$ cat config.mk
export PLATFORM = asap7
export DESIGN_NAME = branch_predictor_flat
export DESIGN_NICKNAME = d
export VERILOG_FILES = /design/src/rtl/branch_predictor_if.sv /design/src/rtl/branch_predictor.sv /design/src/flat_wrapper.sv
export SDC_FILE = /design/constraint.sdc
export NUM_CORES = 1
export LEC_CHECK = 0
export ABC_AREA = 0
export BUFFER_PORTS_ARGS = -buffer_cell BUFx2_ASAP7_75t_R
export CAP_MARGIN = 15
export CORE_ASPECT_RATIO = 1.1
export CORE_UTILIZATION = 45
export CORNER = BC
export CTS_CLUSTER_DIAMETER = 15
export CTS_CLUSTER_SIZE = 24
export DETAILED_ROUTE_END_ITERATION = 8
export MAX_ROUTING_LAYER = M5
export PLACE_DENSITY_LB_ADDON = 0.25
export SLEW_MARGIN = 15
export SYNTH_ARGS = -nofsm -noshare
export SYNTH_HDL_FRONTEND = slang
export SYNTH_SLANG_ARGS = --single-unit
$ cat constraint.sdc
# times in ps, capacitances in fF
create_clock -name clk -period 1585 [get_ports clk]
set_input_delay 396.25 -clock clk [delete_from_list [all_inputs] [get_ports clk]]
set_output_delay 396.25 -clock clk [all_outputs]
set_load 0.5 [all_outputs]
$ cat src/rtl/branch_predictor_if.sv
// Fetch-side lookup and execute-side update signals of the branch predictor,
// bundled so the pipeline (master) and the predictor (slave) share one port.
interface branch_predictor_if;
  logic [31:0] pc_f;
  logic        pred_taken_f;
  logic [31:0] pred_pc_f;
  logic        upd_valid;
  logic [31:0] upd_pc;
  logic        upd_jump;
  logic        upd_taken;
  logic [31:0] upd_target;
  logic        upd_pred_taken;
  logic [31:0] upd_pred_pc;

  modport master (
    output pc_f, upd_valid, upd_pc, upd_jump, upd_taken, upd_target,
           upd_pred_taken, upd_pred_pc,
    input  pred_taken_f, pred_pc_f
  );

  modport slave (
    input  pc_f, upd_valid, upd_pc, upd_jump, upd_taken, upd_target,
           upd_pred_taken, upd_pred_pc,
    output pred_taken_f, pred_pc_f
  );
endinterface

$ cat src/rtl/branch_predictor.sv
// Direct-mapped BTB with 2-bit saturating counters; combinational lookup, registered update.
// Define BP_STATS_EN to add the stat_updates / stat_mispred counters.
module branch_predictor #(
  parameter int IDX_W = 4,
  parameter int TAG_W = 8
) (
  input  logic                clk,
  input  logic                rst,
  branch_predictor_if.slave   bus
`ifdef BP_STATS_EN
  ,
  output logic [31:0]         stat_updates,
  output logic [31:0]         stat_mispred
`endif
);

  localparam int ENTRIES = 1 << IDX_W;

  logic [ENTRIES-1:0] valid_q;
  logic [1:0]         ctr_q    [ENTRIES];
  logic [TAG_W-1:0]   tag_q    [ENTRIES];
  logic [31:0]        target_q [ENTRIES];

  // Lookup: reads the current (pre-update) contents, no bypass.
  logic [IDX_W-1:0] f_idx;
  logic [TAG_W-1:0] f_tag;
  logic             f_hit;

  assign f_idx = bus.pc_f[IDX_W+1:2];
  assign f_tag = bus.pc_f[IDX_W+TAG_W+1:IDX_W+2];
  assign f_hit = valid_q[f_idx] && (tag_q[f_idx] == f_tag);

  assign bus.pred_taken_f = f_hit && ctr_q[f_idx][1];
  assign bus.pred_pc_f    = bus.pred_taken_f ? target_q[f_idx] : bus.pc_f + 32'd4;

  // Update decision
  logic [IDX_W-1:0] u_idx;
  logic [TAG_W-1:0] u_tag;
  logic             u_hit;
  logic             wr_en;
  logic [1:0]       new_ctr;
  logic [31:0]      new_target;

  assign u_idx = bus.upd_pc[IDX_W+1:2];
  assign u_tag = bus.upd_pc[IDX_W+TAG_W+1:IDX_W+2];
  assign u_hit = valid_q[u_idx] && (tag_q[u_idx] == u_tag);

  always_comb begin
    // NOTE: every output gets a default first so no path leaves it unassigned (no latch).
    wr_en      = 1'b0;
    new_ctr    = ctr_q[u_idx];
    new_target = target_q[u_idx];
    if (bus.upd_valid) begin
      if (u_hit) begin
        wr_en = 1'b1;
        if (bus.upd_jump) begin
          new_ctr    = 2'b11;
          new_target = bus.upd_target;
        end else if (bus.upd_taken) begin
          if (ctr_q[u_idx] != 2'b11) new_ctr = ctr_q[u_idx] + 2'd1;
          new_target = bus.upd_target;
        end else begin
          if (ctr_q[u_idx] != 2'b00) new_ctr = ctr_q[u_idx] - 2'd1;
        end
      end else if (bus.upd_taken) begin
        wr_en      = 1'b1;
        new_ctr    = bus.upd_jump ? 2'b11 : 2'b10;
        new_target = bus.upd_target;
      end
    end
  end

  // NOTE: state registers use non-blocking assignments so all updates see pre-edge values.
  always_ff @(posedge clk) begin
    if (!rst) begin
      valid_q <= '0;
      for (int i = 0; i < ENTRIES; i++) ctr_q[i] <= 2'b00;
    end else if (wr_en) begin
      valid_q[u_idx] <= 1'b1;
      ctr_q[u_idx]   <= new_ctr;
    end
  end

  // NOTE: tags and targets are qualified by valid, so this storage needs no reset.
  always_ff @(posedge clk) begin
    if (rst && wr_en) begin
      tag_q[u_idx]    <= u_tag;
      target_q[u_idx] <= new_target;
    end
  end

  logic unused_pc_bits;
  assign unused_pc_bits = ^{bus.upd_pc[31:IDX_W+TAG_W+2], bus.upd_pc[1:0]};

`ifdef BP_STATS_EN
  logic mispred;
  assign mispred = bus.upd_valid &&
                   ((bus.upd_pred_taken != bus.upd_taken) ||
                    (bus.upd_taken && (bus.upd_pred_pc != bus.upd_target)));

  always_ff @(posedge clk) begin
    if (!rst) begin
      stat_updates <= '0;
      stat_mispred <= '0;
    end else begin
      if (bus.upd_valid && (stat_updates != 32'hFFFF_FFFF)) stat_updates <= stat_updates + 32'd1;
      if (mispred && (stat_mispred != 32'hFFFF_FFFF))       stat_mispred <= stat_mispred + 32'd1;
    end
  end
`else
  logic unused_stats_inputs;
  assign unused_stats_inputs = ^{bus.upd_pred_taken, bus.upd_pred_pc};
`endif

endmodule

$ cat src/flat_wrapper.sv
// flat-port wrapper written by rule: the top's interface ports become plain ports
module branch_predictor_flat 
#(
  parameter int IDX_W = 4,
  parameter int TAG_W = 8
)
  (clk, rst, bus_pc_f, bus_upd_valid, bus_upd_pc, bus_upd_jump, bus_upd_taken, bus_upd_target, bus_upd_pred_taken, bus_upd_pred_pc, bus_pred_taken_f, bus_pred_pc_f);
  branch_predictor_if bus_i ();
  input  logic clk;
  input  logic rst;
  input wire logic [$bits(bus_i.pc_f)-1:0] bus_pc_f;
  input wire logic [$bits(bus_i.upd_valid)-1:0] bus_upd_valid;
  input wire logic [$bits(bus_i.upd_pc)-1:0] bus_upd_pc;
  input wire logic [$bits(bus_i.upd_jump)-1:0] bus_upd_jump;
  input wire logic [$bits(bus_i.upd_taken)-1:0] bus_upd_taken;
  input wire logic [$bits(bus_i.upd_target)-1:0] bus_upd_target;
  input wire logic [$bits(bus_i.upd_pred_taken)-1:0] bus_upd_pred_taken;
  input wire logic [$bits(bus_i.upd_pred_pc)-1:0] bus_upd_pred_pc;
  output wire logic [$bits(bus_i.pred_taken_f)-1:0] bus_pred_taken_f;
  output wire logic [$bits(bus_i.pred_pc_f)-1:0] bus_pred_pc_f;
  assign bus_i.pc_f = bus_pc_f;
  assign bus_i.upd_valid = bus_upd_valid;
  assign bus_i.upd_pc = bus_upd_pc;
  assign bus_i.upd_jump = bus_upd_jump;
  assign bus_i.upd_taken = bus_upd_taken;
  assign bus_i.upd_target = bus_upd_target;
  assign bus_i.upd_pred_taken = bus_upd_pred_taken;
  assign bus_i.upd_pred_pc = bus_upd_pred_pc;
  assign bus_pred_taken_f = bus_i.pred_taken_f;
  assign bus_pred_pc_f = bus_i.pred_pc_f;
  branch_predictor #(.IDX_W(IDX_W), .TAG_W(TAG_W)) u_core (.clk(clk), .rst(rst), .bus(bus_i));
endmodule
# After elaboration in Yosys (flattened, before gate mapping)
# Memories as Yosys holds them, arrays and structs flattened.
# Index checks and enable logic that the tools add are counted.
# word_totals
reg_bits,16
mem_bits_rw,672
n_memories,3
# op_classes
add_sub_neg,3
magnitude_cmp,3
n_eq_ne,3
n_mux,31
bitwise_logic,1
reduce_logical,7
# memory_table
memory,words,width,read_ports,rd_clocked_by_memory_dff,write_ports,line_no,text
u_core.target_q,16,32,2,0,1,branch_predictor.sv:22,logic [31:0] target_q [ENTRIES];
u_core.tag_q,16,8,2,0,1,branch_predictor.sv:21,logic [TAG_W-1:0] tag_q [ENTRIES];
u_core.ctr_q,16,2,2,0,16,branch_predictor.sv:20,logic [1:0] ctr_q [ENTRIES];
# ops
op,n
$mux W32,5
$add A32 B3 Y32 const B,1
$eq A8 B8 Y1,2
$mux W2,8
$or A16 B16 Y16,1
$mux W1,14
$lt A4 B5 Y1 const B,2
$bmux W1 S4,2
$logic_and A1 B1 Y1,5
$demux W1 S4,1
$ge A4 B1 Y1 const B,1
$mux W4,1
$add A2 B1 Y2 const B,1
$ne A2 B2 Y1 const B,1
$reduce_bool A2 Y1,1
$reduce_or A2 Y1,1
$sub A2 B1 Y2 const B,1

# Longest topological paths before layout
# Gate-level depths: netlist of the first run.
# depth
ltp_word,10
ltp_mapped,16
ltp_nobuf,10

# Worst setup path after synthesis of the first run
# No wires, ideal clock.
# synth_timing
path_type,input port to output port
start,input port bus_pc_f[2]
end,output port bus_pred_pc_f[10]
arrival_ps,688.3
required_time_ps,1188.8
path_slack_ps,500.5
path_stages,14
n_path_buf,4
cell_sequence,BUFx2 BUFx2 BUFx2 NAND2x1 OA211x2 AO21x1 OA211x2 NOR2x1 OAI22x1 AO221x1 OR4x1 INVx1 BUFx2 OA21x2
# synth_via
elab_chain_cells,5
elab_cells_between_ends,10
classes_between,add/sub (1); eq/ne (1); mux (3); reduce/logical (2); memory (3)
# synth_lines
item,line_no,text
start: declaration,flat_wrapper.sv:11,input wire logic [$bits(bus_i.pc_f)-1:0] bus_pc_f;
$mem_v2 Z16 W8 / $bmux W1 S4 (equally long branches),-,
$eq A8 B8 Y1 / $mux W1 (equally long branches),branch_predictor.sv:31,assign f_hit = valid_q[f_idx] && (tag_q[f_idx] == f_tag);
$logic_and A1 B1 Y1,branch_predictor.sv:31,
$logic_and A1 B1 Y1,branch_predictor.sv:33,assign bus.pred_taken_f = f_hit && ctr_q[f_idx][1];
$mux W32 (*),branch_predictor.sv:34,assign bus.pred_pc_f = bus.pred_taken_f ? target_q[f_idx] : bus.pc_f + 32'd4;
end: declaration,flat_wrapper.sv:20,output wire logic [$bits(bus_i.pred_pc_f)-1:0] bus_pred_pc_f;
# Mark *: on every way between the ends. The rest lies on a longest branch, timed or not. The select of a mux whose other input is x is not followed.

# Worst setup path after layout of the first run
# layout_timing
start,input port bus_pc_f[2]
end,output port bus_pred_pc_f[2]
# The elaborated chain is that of the path after synthesis.

==> impl_metrics.env, run 1 <==
export IMPL_hold_path_class="flip-flop to flip-flop"
export IMPL_ioPinCount=167
export IMPL_violations="max-slew violations"
export IMPL_setup_violations_final=0
export IMPL_powerDensity_nw_per_um2=3137
export IMPL_crit_type="input port to output port"
export IMPL_ctsResizeCount=0
export IMPL_drc=0
export IMPL_htree_num_levels=2
export IMPL_core_area_um2=1361
export IMPL_wl_um=18360
export IMPL_fp_dieW_um=37.29
export IMPL_min_period_ps=1418
export IMPL_gp_congestion=0.6374
export IMPL_n_antenna_cell=0
export IMPL_yosysMostFrequentCell="AO21x1"
export IMPL_grt_setup_unrepaired="false"
export IMPL_synth_avg_cell_area_um2=0.1150
export IMPL_antenna_left=0
export IMPL_p_leak_nw=405.3
export IMPL_cts_tree="done"
export IMPL_dieHeight_um=40.82
export IMPL_relSlewSlack=-0.01379
export IMPL_max_cap_violations=0
export IMPL_post_cts_repair_setup_buffers=0
export IMPL_clkSinkCount=688
export IMPL_die_area_um2=1522
export IMPL_synth_seq_cells=688
export IMPL_cts_hold_buf=0
export IMPL_root_buffer="BUFx8"
export IMPL_worstMarginPinSlew_ps=324.4
export IMPL_endpoint_kind="output port"
export IMPL_ys_seq_area_frac=0.3254
export IMPL_first_global_vias=40080
export IMPL_final_hold_violation_count=0
export IMPL_synth_area_um2=616.6
export IMPL_drive_gt1_frac=0.3069
export IMPL_hpwlAfterDp_um=9791
export IMPL_synth_largest_type_area_fraction=0.3254
export IMPL_synth_async_sr_flop_share=0
export IMPL_synthTopCellsByArea="DFFHQNx1 (33%), AO21x1 (12%), OA211x2 (12%)"
export IMPL_place_area_um2=602.8
export IMPL_worstPathRequired_ps=1189
export IMPL_outcome="complete, but fails checks"
export IMPL_irDropWorstVdd_mv=1.277
export IMPL_yosysWarnings=1
export IMPL_synth_flop_cell="DFFHQNx1"
export IMPL_max_freq_ghz=0.7055
export IMPL_clock_path_buffers=3
export IMPL_syn_nets=5494
export IMPL_grt_ovfl_total=0
export IMPL_crit_arrival_ps=1021
export IMPL_critPathLaunchType="input port"
export IMPL_synth_common_cells="AO21x1 (856), NAND2x1 (736), DFFHQNx1 (688), OA211x2 (631), INVx1 (435)"
export IMPL_grt_start_max_net_pins=132
export IMPL_fin_area_um2=615.6
export IMPL_area_delta_synth_final_pct=-0.1656
export IMPL_firstDrtPassIters=5
export IMPL_grt_pass1_wl_um=25610
export IMPL_path_max_fanout=49
export IMPL_insertion_delay_ps=79
export IMPL_cts_buffers=34
export IMPL_fin_crit_sh=0.8943
export IMPL_nNetsFinal=5189
export IMPL_netlist_instances=5360
export IMPL_portBuffers=113
export IMPL_track_usage=0.1808
export IMPL_skew_ps=10.49
export IMPL_vias=48560
export IMPL_first_iter_violations=1204
export IMPL_synth_cell_types=41
export IMPL_avgRoutedWirePerCell_um=3.390
export IMPL_tns_ps=0
export IMPL_drv_slew=17
export IMPL_start_util=0.4529
export IMPL_yosys_area_top_type="DFFHQNx1"
export IMPL_viasPerCell=8.968
export IMPL_std_cell_rows=143
export IMPL_clk_pin_slew_ps=15
-- cells in the final DEF (no fill, tap or decap), types with 4 or more instances in the layout --
cell / count
AO21x1: 856
NAND2x1: 734
DFFHQNx1: 688
OA211x2: 631
INVx1: 431
OA21x2: 313
AND2x2: 290
NOR2x1: 289
OR3x1: 261
AND3x1: 128
BUFx2: 109
OR2x2: 40
BUFx16f: 38
BUFx3: 38
OAI21x1: 36
XOR2x2: 20
XNOR2x2: 16
AND4x1: 16
OR4x1: 13
BUFx6f: 13
AND5x1: 9
NOR3x1: 9
INVx2: 8
AOI21x1: 7
AOI211x1: 7
BUFx8: 7
AO22x1: 6
OA22x2: 5
NAND3x2: 5
OAI22x1: 4
NAND3x1: 4
NAND2x2: 4
-- worst max-delay path: stages --
cell and delay (ps):
BUFx6f 16, INVx2 93, BUFx3 42, AO21x1 25, OAI21x1 7, OA211x2 29
OR3x1 23, OA211x2 28, NAND3x1 9, OR4x1 16, BUFx3 45, INVx1 103
OA21x2 44, BUFx2 15
-- sequential cells by signal, summed over array words and instances, names as in the netlist --
signal           cells
u_core.target_q    512
u_core.ctr_q        32
u_core.tag_q       128
u_core.valid_q      16
-- cell families after synthesis --
family / Yosys count / synth area share
AO/OA/AOI/OAI: 1875 / 0.3086
XOR/XNOR: 36 / 0.009364
buffers and inverters: 949 / 0.09499
flip-flops: 688 / 0.3254
AND/OR/NAND/NOR: 1812 / 0.2617
-- report_power, final --
group          internal [mW]  switching [mW]  leakage, nW  total (mW)
clock network          0.200           0.230         11.3       0.430
logic                  0.323           0.255          290       0.578
registers              0.831          0.0918          104       0.923
total                   1.35           0.577          405        1.93
-- layout make-up --
class,count,area [um^2]
clock inverters,1,0.3208
fillers,7065,745.9
flip-flops and latches,688,200.6
clock buffers,37,11.14
multi-input cells,3723,358.2
repair buffers,168,15.44
inverters,440,19.39
well taps,358,10.44
-- worst paths after layout --
kind | startpoint | endpoint | slack [ps] | depth (start not counted)
min reg2reg | u_core.valid_q[11] | u_core.valid_q[11] | 39 | 1
min | u_core.valid_q[11] | u_core.valid_q[11] | 39 | 1
max | bus_pc_f[2] | bus_pred_pc_f[2] | 167 | 14
max reg2reg | u_core.tag_q[6][5] | u_core.target_q[14][20] | 1009 | 12
-- per-stage QoR --
stage / power [mW] / setup slack (ps) / hold WS, ps / util / std cells
floorplan: 1.462 / 500.5 / 37.24 / - / 5360
global placement: 1.510 / 230.7 / 38.51 / 0.4423 / 5371
detailed placement: 1.514 / 228.1 / 38.58 / 0.4428 / 5373
CTS: 1.925 / 223.4 / 38.83 / 0.4512 / 5411
global route: 1.975 / 181.9 / 39.75 / 0.4521 / 5415
finish: 1.931 / 167.5 / 38.77 / 0.4521 / 5415
-- layer usage --
metal	GRT usage	share of wire	wire (um)
M7	-	0	0
M6	-	0	0
M5	0.01328	0.013	240
M4	0.03651	0.13	2439
M3	0.2862	0.48	8830
M2	0.3369	0.37	6848
Note: power is estimated with default switching activity, not from simulation.
==> run 2: changes to the inputs <==
Settings changed: BUFFER_PORTS_ARGS -buffer_cell BUFx2_ASAP7_75t_R to -buffer_cell BUFx4_ASAP7_75t_R, CORE_UTILIZATION 45 to 42.
==> run 2 against run 1 <==
The run now ends clean. Largest cell class unchanged. Maximum frequency increased by 4.9%. Clock power about the same. Sequential cell count is the same. Clock skew is 1.2 ps lower. Clock-buffer cell count up 1. Via count is essentially flat. Worst hold slack improved by 0.28 ps. Global-route usage fell by 1.0 points. Utilization is 2.8 points lower. First-iteration DRC count is 4.9% higher. Combinational power increased by 0.9%. Register-to-register slack worse by 30 ps.
==> impl_metrics.env, run 2 (synthesis results as in run 1) <==
export IMPL_drv_slew=0
export IMPL_first_iter_violations=1263
export IMPL_irDropWorstVdd_mv=1.308
export IMPL_gp_congestion=0.6271
export IMPL_min_period_ps=1351
export IMPL_post_cts_repair_setup_buffers=0
export IMPL_fp_dieW_um=38.53
export IMPL_std_cell_rows=148
export IMPL_firstDrtPassIters=7
export IMPL_place_area_um2=605.6
export IMPL_worstPathRequired_ps=1189
export IMPL_grt_setup_unrepaired="false"
export IMPL_crit_arrival_ps=955
export IMPL_tns_ps=0
export IMPL_crit_type="input port to output port"
export IMPL_first_global_vias=40070
export IMPL_max_freq_ghz=0.7403
export IMPL_antenna_left=0
export IMPL_avgRoutedWirePerCell_um=3.419
export IMPL_n_antenna_cell=0
export IMPL_dieHeight_um=42.18
export IMPL_largest_reg_flops=512
export IMPL_path_max_fanout=60
export IMPL_portBuffers=113
export IMPL_fillers=7414
export IMPL_final_common_cell="AO21x1"
export IMPL_fin_area_um2=618.8
export IMPL_top_regs="u_core.target_q x512, u_core.tag_q x128, u_core.ctr_q x32"
export IMPL_drc=0
export IMPL_fin_cells=5426
export IMPL_worst_slack_ps=234.2
export IMPL_grt_ovfl_total=0
export IMPL_skew_ps=9.271
export IMPL_htree_num_levels=2
export IMPL_core_area_um2=1459
export IMPL_ctsResizeCount=0
export IMPL_outcome="finished clean"
export IMPL_powerDensity_nw_per_um2=3130
export IMPL_place_worst_setup_slack_ps=280.5
export IMPL_max_cap_violations=0
export IMPL_grt_pass1_wl_um=25870
export IMPL_p_leak_nw=408.9
export IMPL_critPathLaunchType="input port"
export IMPL_clk_pin_slew_ps=15
export IMPL_root_buffer="BUFx8"
export IMPL_cts_buffers=34
export IMPL_hold_path_class="flip-flop to flip-flop"
export IMPL_ioPinCount=167
export IMPL_hpwlAfterDp_um=9983
export IMPL_clkSinkCount=688
export IMPL_relSlewSlack=0.1287
export IMPL_vias=48540
export IMPL_regMostFlops="u_core.target_q"
export IMPL_place_inst=5381
export IMPL_cts_tree="done"
export IMPL_final_cell_mix="AO21x1 (856), NAND2x1 (734), DFFHQNx1 (688), OA211x2 (631), INVx1 (432)"
export IMPL_start_util=0.4227
export IMPL_ff_latch_area_um2=200.6
export IMPL_clock_path_buffers=3
export IMPL_nNetsFinal=5186
export IMPL_area_delta_synth_final_pct=0.3665
export IMPL_wl_um=18550
export IMPL_fin_crit_sh=0.8522
export IMPL_endpoint_kind="output port"
export IMPL_track_usage=0.1703
export IMPL_setup_violations_final=0
export IMPL_multi_input_area_um2=358.2
export IMPL_worstMarginPinSlew_ps=278.8
export IMPL_cts_hold_buf=0
export IMPL_grt_start_max_net_pins=140
export IMPL_die_area_um2=1625
export IMPL_viasPerCell=8.945
export IMPL_insertion_delay_ps=79
export IMPL_final_hold_violation_count=0
export IMPL_drive_gt1_frac=0.3064
==> run 2: path summary, 6_finish.rpt <==
| check | start | end | slack, ps | cells after the start |
|---|---|---|---|---|
| min | u_core.valid_q[11] | u_core.valid_q[11] | 39 | 1 |
| max reg2reg | u_core.tag_q[6][5] | u_core.target_q[3][9] | 979 | 12 |
| min reg2reg | u_core.valid_q[11] | u_core.valid_q[11] | 39 | 1 |
| max | bus_pc_f[2] | bus_pred_pc_f[11] | 234 | 14 |
==> run 2: worst max-delay path, stage by stage <==
cell	delay, ps
BUFx8	21
INVx2	80
OA211x2	69
AO21x1	18
OA211x2	25
OA21x2	22
AO21x1	16
AO221x1	22
OR4x1	28
BUFx3	21
INVx1	22
BUFx3	24
OA21x2	38
BUFx4	18
==> run 2: layout make-up <==
cell class                      count  share of cell area
Tap cell                          371             0.01748
Clock inverter                      1           0.0001885
Inverter                          440             0.03131
Clock buffer                       38             0.01812
Timing Repair Buffer              165             0.02987
Multi-Input combinational cell   3723              0.5788
Sequential cell                   688              0.3242
==> run 2: metal layers <==
| layer | GRT usage | up-vias | wire length [um] |
|---|---|---|---|
| M7 | - | - | 0 |
| M6 | - | 0 | 0 |
| M5 | 0.01150 | 0 | 221 |
| M4 | 0.02963 | 208 | 2314 |
| M3 | 0.2618 | 3402 | 8733 |
| M2 | 0.3334 | 27360 | 7279 |
| M1 | - | 17560 | - |
==> run 2: per-stage QoR <==
step / hold WS, ps / total power, mW / utilization
floorplan: 37.24 / 1.462 / -
global placement: 38.50 / 1.516 / 0.4152
detailed placement: 38.91 / 1.519 / 0.4152
CTS: 39.24 / 1.933 / 0.4229
global route: 40.23 / 1.983 / 0.4242
finish: 39.05 / 1.937 / 0.4242
==> run 2: power breakdown <==
part           internal [mW]  total [mW]  leakage [nW]  switching (mW)
Combinational          0.327       0.583           294           0.255
Sequential             0.831       0.923           104          0.0915
Clock                  0.201       0.431          11.3           0.231
